**src/rtl/pipelined_cla_adder.sv**
```systemverilog
// Pipelined carry-look-ahead adder/subtractor, one BLOCK-bit group per stage.
// Valid/ready streaming with a full-pipeline stall; registered outputs.
module pipelined_cla_adder #(
    parameter int WIDTH = 16,
    parameter int BLOCK = 4
) (
    input  logic             clk,
    input  logic             rst,
    input  logic             in_valid,
    output logic             in_ready,
    input  logic [WIDTH-1:0] A,
    input  logic [WIDTH-1:0] B,
    input  logic             cin,
    input  logic             sub,
    output logic             out_valid,
    input  logic             out_ready,
    output logic [WIDTH-1:0] S,
    output logic             cout,
    output logic             ovf,
    output logic [WIDTH:0]   out
);
    localparam int NGRP = WIDTH / BLOCK;

    // Returns {carry out, carry into top bit, group sum}.
    // Every carry is a flat sum of products of g, p and c0.
    function automatic logic [BLOCK+1:0] cla_group(
        input logic [BLOCK-1:0] a,
        input logic [BLOCK-1:0] b,
        input logic             c0
    );
        logic [BLOCK-1:0] g;
        logic [BLOCK-1:0] p;
        logic [BLOCK:0]   c;
        logic             t;
        g    = a & b;
        p    = a ^ b;
        c    = '0;
        c[0] = c0;
        for (int i = 0; i < BLOCK; i++) begin
            t = c0;
            for (int j = 0; j <= i; j++) t = t & p[j];
            c[i+1] = t;
            for (int j = 0; j <= i; j++) begin
                t = g[j];
                for (int m = j + 1; m <= i; m++) t = t & p[m];
                c[i+1] = c[i+1] | t;
            end
        end
        return {c[BLOCK], c[BLOCK-1], p ^ c[BLOCK-1:0]};
    endfunction

    logic [NGRP-1:0]  v_q, v_d;
    logic [NGRP-1:0]  c_q, c_d;
    logic [WIDTH-1:0] a_q [NGRP];
    logic [WIDTH-1:0] a_d [NGRP];
    logic [WIDTH-1:0] b_q [NGRP];
    logic [WIDTH-1:0] b_d [NGRP];
    logic [WIDTH-1:0] s_q [NGRP];
    logic [WIDTH-1:0] s_d [NGRP];
    logic [BLOCK+1:0] res [NGRP];

    logic [WIDTH-1:0] s_out_q, s_out_d;
    logic             cout_q, cout_d;
    logic             ovf_q, ovf_d;
    logic             vout_q, vout_d;
    logic             en;

    always_comb begin
        en       = !vout_q || out_ready;
        v_d[0]   = in_valid;
        a_d[0]   = A;
        b_d[0]   = sub ? ~B : B;
        s_d[0]   = '0;
        c_d[0]   = sub | cin;
        for (int r = 0; r < NGRP; r++) begin
            res[r] = cla_group(a_q[r][r*BLOCK +: BLOCK],
                               b_q[r][r*BLOCK +: BLOCK], c_q[r]);
        end
        for (int r = 1; r < NGRP; r++) begin
            v_d[r] = v_q[r-1];
            a_d[r] = a_q[r-1];
            b_d[r] = b_q[r-1];
            c_d[r] = res[r-1][BLOCK+1];
            s_d[r] = s_q[r-1];
            s_d[r][(r-1)*BLOCK +: BLOCK] = res[r-1][BLOCK-1:0];
        end
        vout_d  = v_q[NGRP-1];
        s_out_d = s_out_q;
        cout_d  = cout_q;
        ovf_d   = ovf_q;
        // Only real beats load the outputs, so bubbles never leak X.
        if (v_q[NGRP-1]) begin
            s_out_d = s_q[NGRP-1];
            s_out_d[(NGRP-1)*BLOCK +: BLOCK] = res[NGRP-1][BLOCK-1:0];
            cout_d  = res[NGRP-1][BLOCK+1];
            ovf_d   = res[NGRP-1][BLOCK+1] ^ res[NGRP-1][BLOCK];
        end
    end

    always_ff @(posedge clk) begin
        if (rst) begin
            v_q     <= '0;
            vout_q  <= 1'b0;
            s_out_q <= '0;
            cout_q  <= 1'b0;
            ovf_q   <= 1'b0;
        end else if (en) begin
            v_q     <= v_d;
            vout_q  <= vout_d;
            s_out_q <= s_out_d;
            cout_q  <= cout_d;
            ovf_q   <= ovf_d;
        end
    end

    always_ff @(posedge clk) begin
        if (en) begin
            c_q <= c_d;
            for (int r = 0; r < NGRP; r++) begin
                a_q[r] <= a_d[r];
                b_q[r] <= b_d[r];
                s_q[r] <= s_d[r];
            end
        end
    end

    assign in_ready  = en;
    assign out_valid = vout_q;
    assign S         = s_out_q;
    assign cout      = cout_q;
    assign ovf       = ovf_q;
    assign out       = {cout_q, s_out_q};

endmodule

```
**config.mk**
```make
export PLATFORM = ihp-sg13g2
export DESIGN_NAME = pipelined_cla_adder
export DESIGN_NICKNAME = d
export VERILOG_FILES = /design/src/rtl/pipelined_cla_adder.sv
export SDC_FILE = /design/constraint.sdc
export NUM_CORES = 1
export LEC_CHECK = 0
export BUFFER_PORTS_ARGS = -buffer_cell sg13g2_buf_2
export CORE_UTILIZATION = 55
export DETAILED_ROUTE_END_ITERATION = 12
export PLACE_DENSITY = 0.78
export SLEW_MARGIN = 20
export SYNTH_ARGS = -nofsm -noshare
export SYNTH_HDL_FRONTEND = slang
export SYNTH_SLANG_ARGS = --single-unit
```
**constraint.sdc**
```tcl
create_clock -name clk -period 3.1 [get_ports clk]
set_input_delay 0.465 -clock clk [delete_from_list [all_inputs] [get_ports clk]]
set_output_delay 0.465 -clock clk [all_outputs]
set_load 0.05 [all_outputs]
```
After elaboration in Yosys (flattened, before gate mapping)
Memory sizes are Yosys's and may differ from the RTL's. A register that Yosys moved wholly into a read port is not among the register bits.
Cells that the tools add are included.

storage, ports and cells
  flip-flop bits (word level) = 27
  RAM bits = 192
  input bits = 38
  logic and storage cells = 110
  memories = 3

operators by class
  muxes and demuxes = 3
  bitwise gates (word level) = 95
  reduce and logical (&&, ||, !) cells = 3

memories
  name  words  bits a word  read ports  clocked after Yosys merged registers in  wr ports  RTL line  source
  a_q   4      16           4           0                                        4         54        logic [WIDTH-1:0] a_q [NGRP];
  b_q   4      16           4           0                                        4         56        logic [WIDTH-1:0] b_q [NGRP];
  s_q   4      16           4           1                                        4         58        logic [WIDTH-1:0] s_q [NGRP];

operators with widths
  cell                 count
  1-bit bitwise OR     41
  1-bit AND            40
  4-bit XOR            8
  4-bit AND            4
  16-bit 2-to-1 mux    1
  16-bit inverter      1
  1-bit 2-to-1 mux     2
  2-bit AND reduction  1
  1-bit zero test      1
  1-bit logical OR     1
  1-bit XOR            1

Longest topological paths before layout
Gate-level depths: netlist (run 1).
An unclocked memory read counts as a cell.

  word-level depth = 11
  gate-level depth with buffers = 8
  depth with buffers taken out = 6

Worst setup path before layout (run 1)
Ideal clock, no wire load.

  path type = input to output
  from = input port out_ready
  to = output port in_ready
  arrival time = 0.891 ns
  required time = 2.635 ns
  setup slack = 1.744 ns
  stages = 5
  path through = nor2b_2 > buf_4 > inv_4 > buf_4 > buf_2

between the ends
  cells in the longest elaborated chain, start to end = 1

RTL lines
  what                RTL line  source
  start: declaration  16        input logic out_ready,
  1-bit logical OR    69        en = !vout_q || out_ready;
  end: declaration    10        output logic in_ready,

No other way between the ends.

==> run metrics, run 1 <==
final setup fails=0; I/O Pins=75; CTS Buffer Depth=3; die area=around 30,000 sq um; clk sinks=131; RSZ-0062 raised after global routing=no; first-pass GRT wire length=around 26 mm; CP endpoint kind=flop; clock tree from TritonCTS=built; CTS clk-pin slew, worst paths=approximately 0.02 ns; Crit path required time=around 3.3 ns; Top Metal Used=Metal4; number of synthesized register bits=about 130; Layout Skew=around 0.0036 ns; Pwr Total=~0.005 W; critical path type=reg -> reg; Avg Cell Area, Syn=between 20 and 25 sq um; Max-Cap Viols=0; reg2reg path depth=7; Final Hold Vio Count=0; post-layout min period=1.42 ns; Detail Placement HPWL=between 10 and 15 mm; Die X=174 microns; Max Freq=approximately 710 MHz; ys flop type=dfrbpq_1; wire length on Metal2=approximately 8.7 mm; wire length per cell=roughly 21 microns; Min Hold Slack=between 0.2 and 0.3 ns; max-slew violation count=0; YS warnings=1; hold path depth=2; GRT Resource Usage Total=7.29%; GPL Wtd Cong=slightly above 0.5; leak pwr=between 400 and 500 nW; Worst VDD drop=3.27 mV; Vias=roughly 3,800; antenna violations before repair=0; Hold WC Path Type=reg -> reg; register area share after synthesis=between 60% and 70%; TritonCTS Buffers=49; antenna cell count=0; ANT nets after route=0; Final nets=784; Worst Path Arrival=~1.7 ns; power density cells=between 300 and 400 nW/um^2; CTS hold repair buffers=0; sum of negative setup slack=0 ns; Final Instance Area=13,600 sq um; synth cell count leaders=dfrbpq_1, mux2_1, nand2_1; initial DRC count=about 140; post-placement cell count=between 600 and 700; Skew-Pair Late Insertion Delay=around 0.36 ns; vias in the first global route=a little over 4,000; Synth area leaders=dfrbpq_1, mux2_1, nand2_1; routed wl Metal4=around 200 microns; Post-CTS Setup Bufs=0; normalized max-slew margin=just over 90%; slew at the pin closest to its max-slew limit=approximately 0.24 ns; die height=approximately 170 microns; Synth area leader=dfrbpq_1; Initial Util=between 50% and 60%; Metal3 wire len=6.92 mm; outcome=finished with violations; Post-Route WL=about 16 mm; gr ovfl total=0; htree depth=5; Well Taps=0; DRC Markers=0; Post-Syn Area=10,600 sq um; Mapped Cells=between 500 and 600; largest net degree at the start of global routing=17; Rows=36; Core ar.=18,900 sq um; Yosys cell types=29; top-count cell post-synth=dfrbpq_1; number of detailed-route iterations in the first pass=4; non-filler instance count after layout=747; root buffer cell=buf_8; Post-CTS Resized=0; fin crit share=a little under half; CP startpoint kind=flop; placed inst area=12,100 sq um; drt via density=approximately 5.1; port bufs=74; max-fanout violation count=1; layout cell share with drive strength beyond 1=roughly 17%; Crit Path Max Fanout=8; violated checks=max-fanout violations; Syn-to-layout area delta=27.8%; post-synth top area share=roughly three fifths
## layout make-up
type | instances | area, sq um
fill | 832 | 5290
multi-input combinational | 319 | 3740
inverter | 7 | 43.5
tie | 131 | 951
clock inverter | 3 | 16.3
clock buffer | 49 | 1500
timing repair buffer | 107 | 911
sequential | 131 | 6420
## metrics by stage
step	util [%]	setup WS, ns
final	72.0	1.68
after global routing	72.0	1.53
after CTS	72.0	1.65
after detailed placement	63.9	1.39
after global placement	63.9	1.45
after floorplan	-	1.74
## cells by family (layout without fill, tap and decap cells)
group | count (synthesis) | count (layout) | synth area share [%]
DFF | 131 | 131 | 60.3
buffers and inverters | 51 | 166 | 4.38
xor gates and xnor gates | 43 | 43 | 5.87
and+or+nand+nor | 119 | 119 | 8.92
muxes | 76 | 76 | 13.0
AOI/OAI and AO/OA | 81 | 81 | 7.44
other | 1 | 131 | 0.0682
## layout by cell type (no fill, tap or decap)
cell	instances
dfrbpq_1	131
buf_16	16
a21oi_2	1
and2_1	2
nor3_2	1
mux2_1	76
or2_1	10
buf_8	33
nor2b_2	1
a22oi_1	3
a21o_1	5
buf_1	33
a221oi_1	5
and4_1	1
nand3_1	9
inv_4	1
nand2_1	74
nor2_1	12
a21oi_1	34
nor3_1	5
tiehi	131
nor2_2	1
nand3b_1	1
inv_1	9
o21ai_1	33
xnor2_1	35
xor2_1	8
buf_2	74
nand4_1	2
## worst paths after layout
kind / from / end / slack, ns
worst max register to register: out_valid$_SDFFE_PP0P_ / a_q[2][10]$_DFFE_PP_ / 1.68
worst min register to register: b_q[0][4]$_DFFE_PP_ / b_q[0][4]$_DFFE_PP_ / 0.28
worst max-delay path: out_valid$_SDFFE_PP0P_ / a_q[2][10]$_DFFE_PP_ / 1.68
worst min-delay path: b_q[0][4]$_DFFE_PP_ / b_q[0][4]$_DFFE_PP_ / 0.28
## where the power goes
part           internal (W)  switching, W
combinational      0.000142      0.000130
clock               0.00153      0.000594
sequential          0.00249     0.0000875
## sequential cells by signal, indices dropped and copies added, names as in the netlist
signal,flops
c_q,4
s_q,24
a_q,40
S,16
ovf,1
out_valid,1
v_q,4
b_q,40
cout,1
## metal layers
metal	vias to the layer above	track usage [%]
Metal5	-	0
Metal4	0	0
Metal3	51	11.4
Metal2	1618	18.6
Metal1	2162	-
## worst max-delay path: stages (launching register included)
cell	delay (ns)
dfrbpq_1	0.18
nor2b_2	0.11
inv_4	0.04
buf_1	0.18
buf_1	0.22
buf_1	0.18
buf_1	0.19
mux2_1	0.20
(Power assumes the default switching activity.)
==> inputs of run 2 (changes only) <==
--- a/config.mk
+++ b/config.mk
@@ -5,6 +5,7 @@
 export SDC_FILE = /design/constraint.sdc
 export NUM_CORES = 1
 export LEC_CHECK = 0
+export ABC_AREA = 1
 export BUFFER_PORTS_ARGS = -buffer_cell sg13g2_buf_2
 export CORE_UTILIZATION = 55
 export DETAILED_ROUTE_END_ITERATION = 12
==> constraint.sdc (replaced) <==
create_clock -name clk -period 1.5 [get_ports clk]
set_input_delay 0.225 -clock clk [delete_from_list [all_inputs] [get_ports clk]]
set_output_delay 0.225 -clock clk [all_outputs]
set_load 0.05 [all_outputs]
==> run 2 against run 1 <==
The run still ends with max-fanout violations unresolved. Non-clock buffer count is 43 higher. Worst setup slack got worse by 1.5 ns. Clock skew is 0.0044 ns higher. Global-route usage is 0.13 points higher. Sequential power is 110% higher. Largest power group unchanged. Utilization fell by 0.53 points. Register-to-register slack got worse by 1.3 ns. Critical path depth down 4. Cell count up 8.3%. Highest routed layer unchanged. Power grew 76%. Clock power grew 21%. First-iteration DRC count down 12%.
==> run metrics, run 2 <==
Core ar.=18,800 sq um; Final Hold Vio Count=0; ANT nets after route=0; Crit path required time=around 1.3 ns; max-fanout violation count=1; Psw=roughly 0.0016 W; Mapped Cells=about 520; slew at the pin closest to its max-slew limit=around 0.28 ns; hold path depth=3; clk sinks=~130; GRT Metal2 Usage=19.7%; Yosys cell types=23; power density cells=~650 nW/um^2; CP max stage cell=dfrbpq_1; register area share after synthesis=60.7%; wire length per cell=between 15 and 20 microns; Well Taps=0; Clk pwr share=29.4%; sum of negative setup slack=0 ns; Final Instance Area=around 13,000 sq um; Switching Share=17.8%; final setup fails=0; CTS clk-pin slew, worst paths=roughly 0.04 ns; root buffer cell=buf_4; vias in the first global route=about 4,200; antenna cell count=0; reg2reg path depth=6; placed inst area=between 10,000 and 15,000 sq um; leak pwr=434 nW; P_int=around 0.0072 W; Worst Path Arrival=around 1.0 ns; DRC Markers=0; Vias=approximately 4,000; CP endpoint kind=primary output; sequential power share=between 60% and 70%; Max-Cap Viols=0; number of detailed-route iterations in the first pass=4; initial DRC count=about 130; GR Metal4 Demand/Resource=0%; Post-Syn Area=around 11,000 sq um; post-layout min period=~1.3 ns; worst path cell trace=nor2b_2 > inv_2 > buf_2; gr ovfl total=0; Post-Route WL=roughly 16 mm; largest net degree at the start of global routing=17; Max Freq=around 800 MHz; outcome=finished with violations; YS warnings=1; antenna violations before repair=0; fin crit share=a little over four fifths; htree depth=5; combinational share of power=roughly 9.0%; critical path type=reg -> out; Hold WC Path Type=in -> reg; clock tree from TritonCTS=built; synth cell count leaders=dfrbpq_1, mux2_1, nand2_1; Synth area leaders=dfrbpq_1, mux2_1, a21oi_1; violated checks=max-fanout violations; GRT Resource Usage Total=approximately 7.4%; Core Util, Final=between 70% and 80%; first-pass GRT wire length=26.2 mm; Die X=174 microns; ys flop type=dfrbpq_1; Syn-to-layout area delta=27.1%; Avg Cell Area, Syn=between 20 and 25 sq um; Setup WS post-layout=roughly 0.23 ns; busiest grt layer=Metal2; normalized max-slew margin=89.0%; RSZ-0062 raised after global routing=no; Final nets=846; CP startpoint kind=flop; Filler cells=817; layout cell share with drive strength beyond 1=between 20% and 30%; Pwr Total=0.00874 W; CTS Buffer Depth=3; die area=between 30,000 and 40,000 sq um; drt via density=4.89; Initial Util=56.2%; Crit Path Max Fanout=6; GPL Wtd Cong=between 0.5 and 0.6; Worst VDD drop=5.62 mV; post-synth top area share=about three fifths; top-count cell post-synth=dfrbpq_1; GR Metal3 Demand/Resource=11.0%; Detail Placement HPWL=approximately 12 mm; Skew-Pair Late Insertion Delay=approximately 0.43 ns; Layout Skew=0.00806 ns; I/O Pins=75; number of synthesized register bits=between 100 and 150; Max stage delay on crit path=approximately 0.18 ns; biggest regs=a_q: 40 flops, b_q: 40 flops, s_q: 24 flops; Rows=36; port bufs=between 70 and 80; Synth area leader=dfrbpq_1; die height=approximately 170 microns; most frequent cells in the layout=dfrbpq_1, tiehi, buf_2; TritonCTS Buffers=49; max-slew violation count=0; worst slack, placed=between 0.15 and 0.2 ns
-- run 2: cell count changes after synthesis, sizes merged, moves of 6 or more --
| cell | change |
|---|---|
| a21oi | +14 |
| inv | +27 |
| mux2 | -23 |
| nor2 | +12 |
| nor3 | -6 |
| o21ai | +16 |
| or2 | -10 |
| xnor2 | -9 |
-- run 2: timing repair --
action / CTS / global route
endpoints found under the setup margin: 0 / 1
hold buffers: 26 / 3
setup buffers: 0 / 0
resized for setup: 0 / 1
endpoints found under the hold margin: 28 / 3
-- run 2: layer usage --
metal / vias to the layer above / wire length (microns)
Metal1: 2248 / -
Metal2: 1672 / 9010
Metal3: 34 / 6780
Metal4: 0 / 194
Metal5: - / 0
-- run 2: critical path, delay by kind of cell, from the launching register on --
kind | cells | cell delay (ns)
DFF | 1 | 0.18
and+or+nand+nor | 1 | 0.18
buffers and inverters | 2 | 0.26
-- run 2: cell type report --
| class | instances | area [sq um] | area share (%) |
|---|---|---|---|
| sequential | 131 | 6420 | 47.8 |
| multi-input combinational | 311 | 3450 | 25.7 |
| timing repair buffer | 150 | 1560 | 11.6 |
| tie | 131 | 951 | 7.07 |
| clock buffer | 49 | 856 | 6.37 |
| inverter | 34 | 187 | 1.39 |
| clock inverter | 3 | 16.3 | 0.122 |
-- run 2: kinds of logic (layout without fill, tap and decap cells) --
kind of cell,count (synthesis),in the layout,share of synthesized area (%)
muxes,53,53,9.11
other,1,131,0.0687
and+or+nand+nor,119,119,9.56
xor gates and xnor gates,39,39,5.36
AOI/OAI and AO/OA,100,100,8.62
buffers and inverters,78,236,6.57
DFF,131,131,60.7
-- run 2: worst paths after layout --
| kind | from | end | slack, ns |
|---|---|---|---|
| max | out_valid$_SDFFE_PP0P_ | in_ready | 0.23 |
| min | B[4] | b_q[0][4]$_DFFE_PP_ | 0.02 |
| max reg2reg | out_valid$_SDFFE_PP0P_ | S[9]$_SDFFE_PP0P_ | 0.37 |
| min reg2reg | s_q[3][8]$_DFFE_PP_ | S[8]$_SDFFE_PP0P_ | 0.29 |
-- run 2: stage by stage --
stage	hold WS [ns]	std cells
2_1_floorplan	0.266	651
3_3_place_gp	0.276	728
3_5_place_dp	0.283	728
4_1_cts	0.00186	806
5_1_grt	0.00111	809
6_report	0.0173	809
-- run 2: power groups by stage --
stage / Combinational, W / Clock [W] / Sequential, W
4_1_cts: 0.000776 / 0.00260 / 0.00540
5_1_grt: 0.000881 / 0.00279 / 0.00543
6_report: 0.000784 / 0.00257 / 0.00539
2_1_floorplan: 0.000560 / 0 / 0.00541
3_3_place_gp: 0.000699 / 0 / 0.00542
3_5_place_dp: 0.000728 / 0 / 0.00544
==> inputs of run 3 (changes only) <==
--- a/config.mk
+++ b/config.mk
@@ -5,7 +5,7 @@
 export SDC_FILE = /design/constraint.sdc
 export NUM_CORES = 1
 export LEC_CHECK = 0
-export ABC_AREA = 1
+export ABC_AREA = 0
 export BUFFER_PORTS_ARGS = -buffer_cell sg13g2_buf_2
 export CORE_UTILIZATION = 55
 export DETAILED_ROUTE_END_ITERATION = 12
==> constraint.sdc (replaced) <==
create_clock -name clk -period 1.3 [get_ports clk]
set_input_delay 0.195 -clock clk [delete_from_list [all_inputs] [get_ports clk]]
set_output_delay 0.195 -clock clk [all_outputs]
set_load 0.05 [all_outputs]
==> run 3 against run 2 <==
Largest power group unchanged. Critical path depth grew 1. Critical path type unchanged. Highest routed layer is now Metal5. Final area grew 2.7%. The run still ends with max-fanout violations unresolved. Routed wire length grew 1.6%.
==> run metrics, run 3 (synthesized netlist as in run 1, its figures left out) <==
violated checks=max-fanout violations; port bufs=74; final setup fails=0; root buffer cell=buf_8; Metal3 wire len=about 7.1 mm; clock tree from TritonCTS=built; Syn-to-layout area delta=29.8%; Final Instance Area=about 14,000 sq um; Die X=around 170 microns; htree depth=5; delay-heaviest family, CP=buffers and inverters; clk sinks=approximately 130; layout cell share with drive strength beyond 1=between 10% and 20%; Final nets=~800; CTS clk-pin slew, worst paths=about 0.03 ns; worst path cell trace=nor2b_2 > inv_4 > buf_2 > buf_4; Max Freq=between 800 and 900 MHz; antenna violations before repair=0; I/O Pins=75; Well Taps=0; outcome=finished with violations; Initial Util=56.3%; gr ovfl total=0; DRC Markers=0; GRT Resource Usage Total=7.42%; Hold WC Path Type=in -> reg; number of detailed-route iterations in the first pass=5; Vias=roughly 3,900; WP buf/inv=3; Crit path required time=about 1.1 ns; initial DRC count=142; power density cells=around 860 nW/um^2; Rows=36; normalized max-slew margin=around nine tenths; Skew-Pair Late Insertion Delay=between 0.3 and 0.4 ns; most frequent cells in the layout=dfrbpq_1, tiehi, buf_2; antenna cell count=0; placed inst area=approximately 12,000 sq um; RSZ-0062 raised after global routing=no; Final Hold Vio Count=0; wire length on Metal2=~9 mm; max-slew violation count=0; die height=about 170 microns; die area=30,300 sq um; Core ar.=18,900 sq um; TritonCTS Buffers=around 50; routed wl Metal4=roughly 270 microns; CP endpoint kind=primary output; leak pwr=434 nW; Crit Path Max Fanout=7; GPL Wtd Cong=0.511; Layout Skew=0.0100 ns; slew at the pin closest to its max-slew limit=about 0.23 ns; ANT nets after route=0; CTS Buffer Depth=3; drt via density=just over 5; max-fanout violation count=1; biggest regs=a_q: 40 flops, b_q: 40 flops, s_q: 24 flops; Detail Placement HPWL=11.8 mm; Worst Path Arrival=0.99 ns; wire length per cell=roughly 21 microns; CP startpoint kind=flop; post-layout min period=1.19 ns; Post-CTS Setup Bufs=0; vias in the first global route=roughly 4,100; sum of negative setup slack=0 ns; Worst VDD drop=between 20 and 25 mV; first-pass GRT wire length=roughly 26 mm; fin crit share=between 90 and 100%; critical path type=reg -> out; Max stage delay on crit path=approximately 0.18 ns; CP max stage cell=dfrbpq_1; Max-Cap Viols=0; Post-Route WL=about 16 mm; largest net degree at the start of global routing=17
run 3: cell types whose count changed in the layout (fill, tap and decap cells not counted), sizes merged, moves of 9 or more:
cell         before  now
mux2             53   76
nor2             25   13
dlygate4sd3      29    9
xnor2            26   35
a21oi            49   35
or2               0   10
o21ai            49   33
inv              37   10
run 3: worst paths after layout:
check                          from                   end  slack (ns)  cells past startpoint
max reg2reg        c_q[3]$_DFFE_PP_      ovf$_SDFFE_PP0P_        0.16                      5
min                           A[10]  a_q[0][10]$_DFFE_PP_        0.03                      2
max          out_valid$_SDFFE_PP0P_              in_ready        0.11                      4
min reg2reg     b_q[0][7]$_DFFE_PP_   b_q[0][7]$_DFFE_PP_        0.28                      2
run 3: layout make-up:
| type | count | area [sq um] |
|---|---|---|
| clock buffers | 49 | 1500 |
| flip-flops and latches | 131 | 6420 |
| inverters | 7 | 43.5 |
| repair buffers | 124 | 1130 |
| clock inverters | 3 | 16.3 |
| fillers | 763 | 5070 |
| multi-input cells | 319 | 3740 |
| tie cells | 131 | 951 |
run 3: worst reg2reg max path: stages, from the launching register on:
cell	delay (ns)
dfrbpq_1	0.24
a21oi_2	0.11
o21ai_1	0.22
a21o_1	0.22
and4_1	0.19
nor3_2	0.04
run 3: what timing repair did:
item | in CTS | in global routing
hold buffers | 5 | 4
gates resized for setup | 1 | 1
hold endpoints to repair | 7 | 4
endpoints found under the setup margin | 1 | 1
run 3: metrics by stage:
| step | power [W] | instances | utilization [%] | hold WS [ns] | worst slack [ns] |
|---|---|---|---|---|---|
| 4_1_cts | 0.0120 | 760 | 72.8 | 0.00147 | 0.0235 |
| 2_1_floorplan | 0.00664 | 632 | - | 0.262 | 0.164 |
| 3_3_place_gp | 0.00678 | 703 | 64.3 | 0.276 | 0.187 |
| 5_1_grt | 0.0123 | 764 | 73.1 | 0.00196 | 0.00904 |
| 6_report | 0.0119 | 764 | 73.1 | 0.0270 | 0.113 |
| 3_5_place_dp | 0.00682 | 703 | 64.3 | 0.277 | 0.173 |
run 3: routing by layer:
layer / share of wire, % / up-vias / global-route usage [%]
Metal2: 54 / 1689 / 18.8
Metal4: 1.7 / 2 / 0
Metal5: 0.049 / - / 0
Metal1: - / 2183 / -
Metal3: 44 / 52 / 11.7
run 3: power breakdown:
part	internal (W)	switching (W)
sequential	0.00594	0.000204
combinational	0.000355	0.000312
clock	0.00365	0.00146
total	0.00994	0.00198
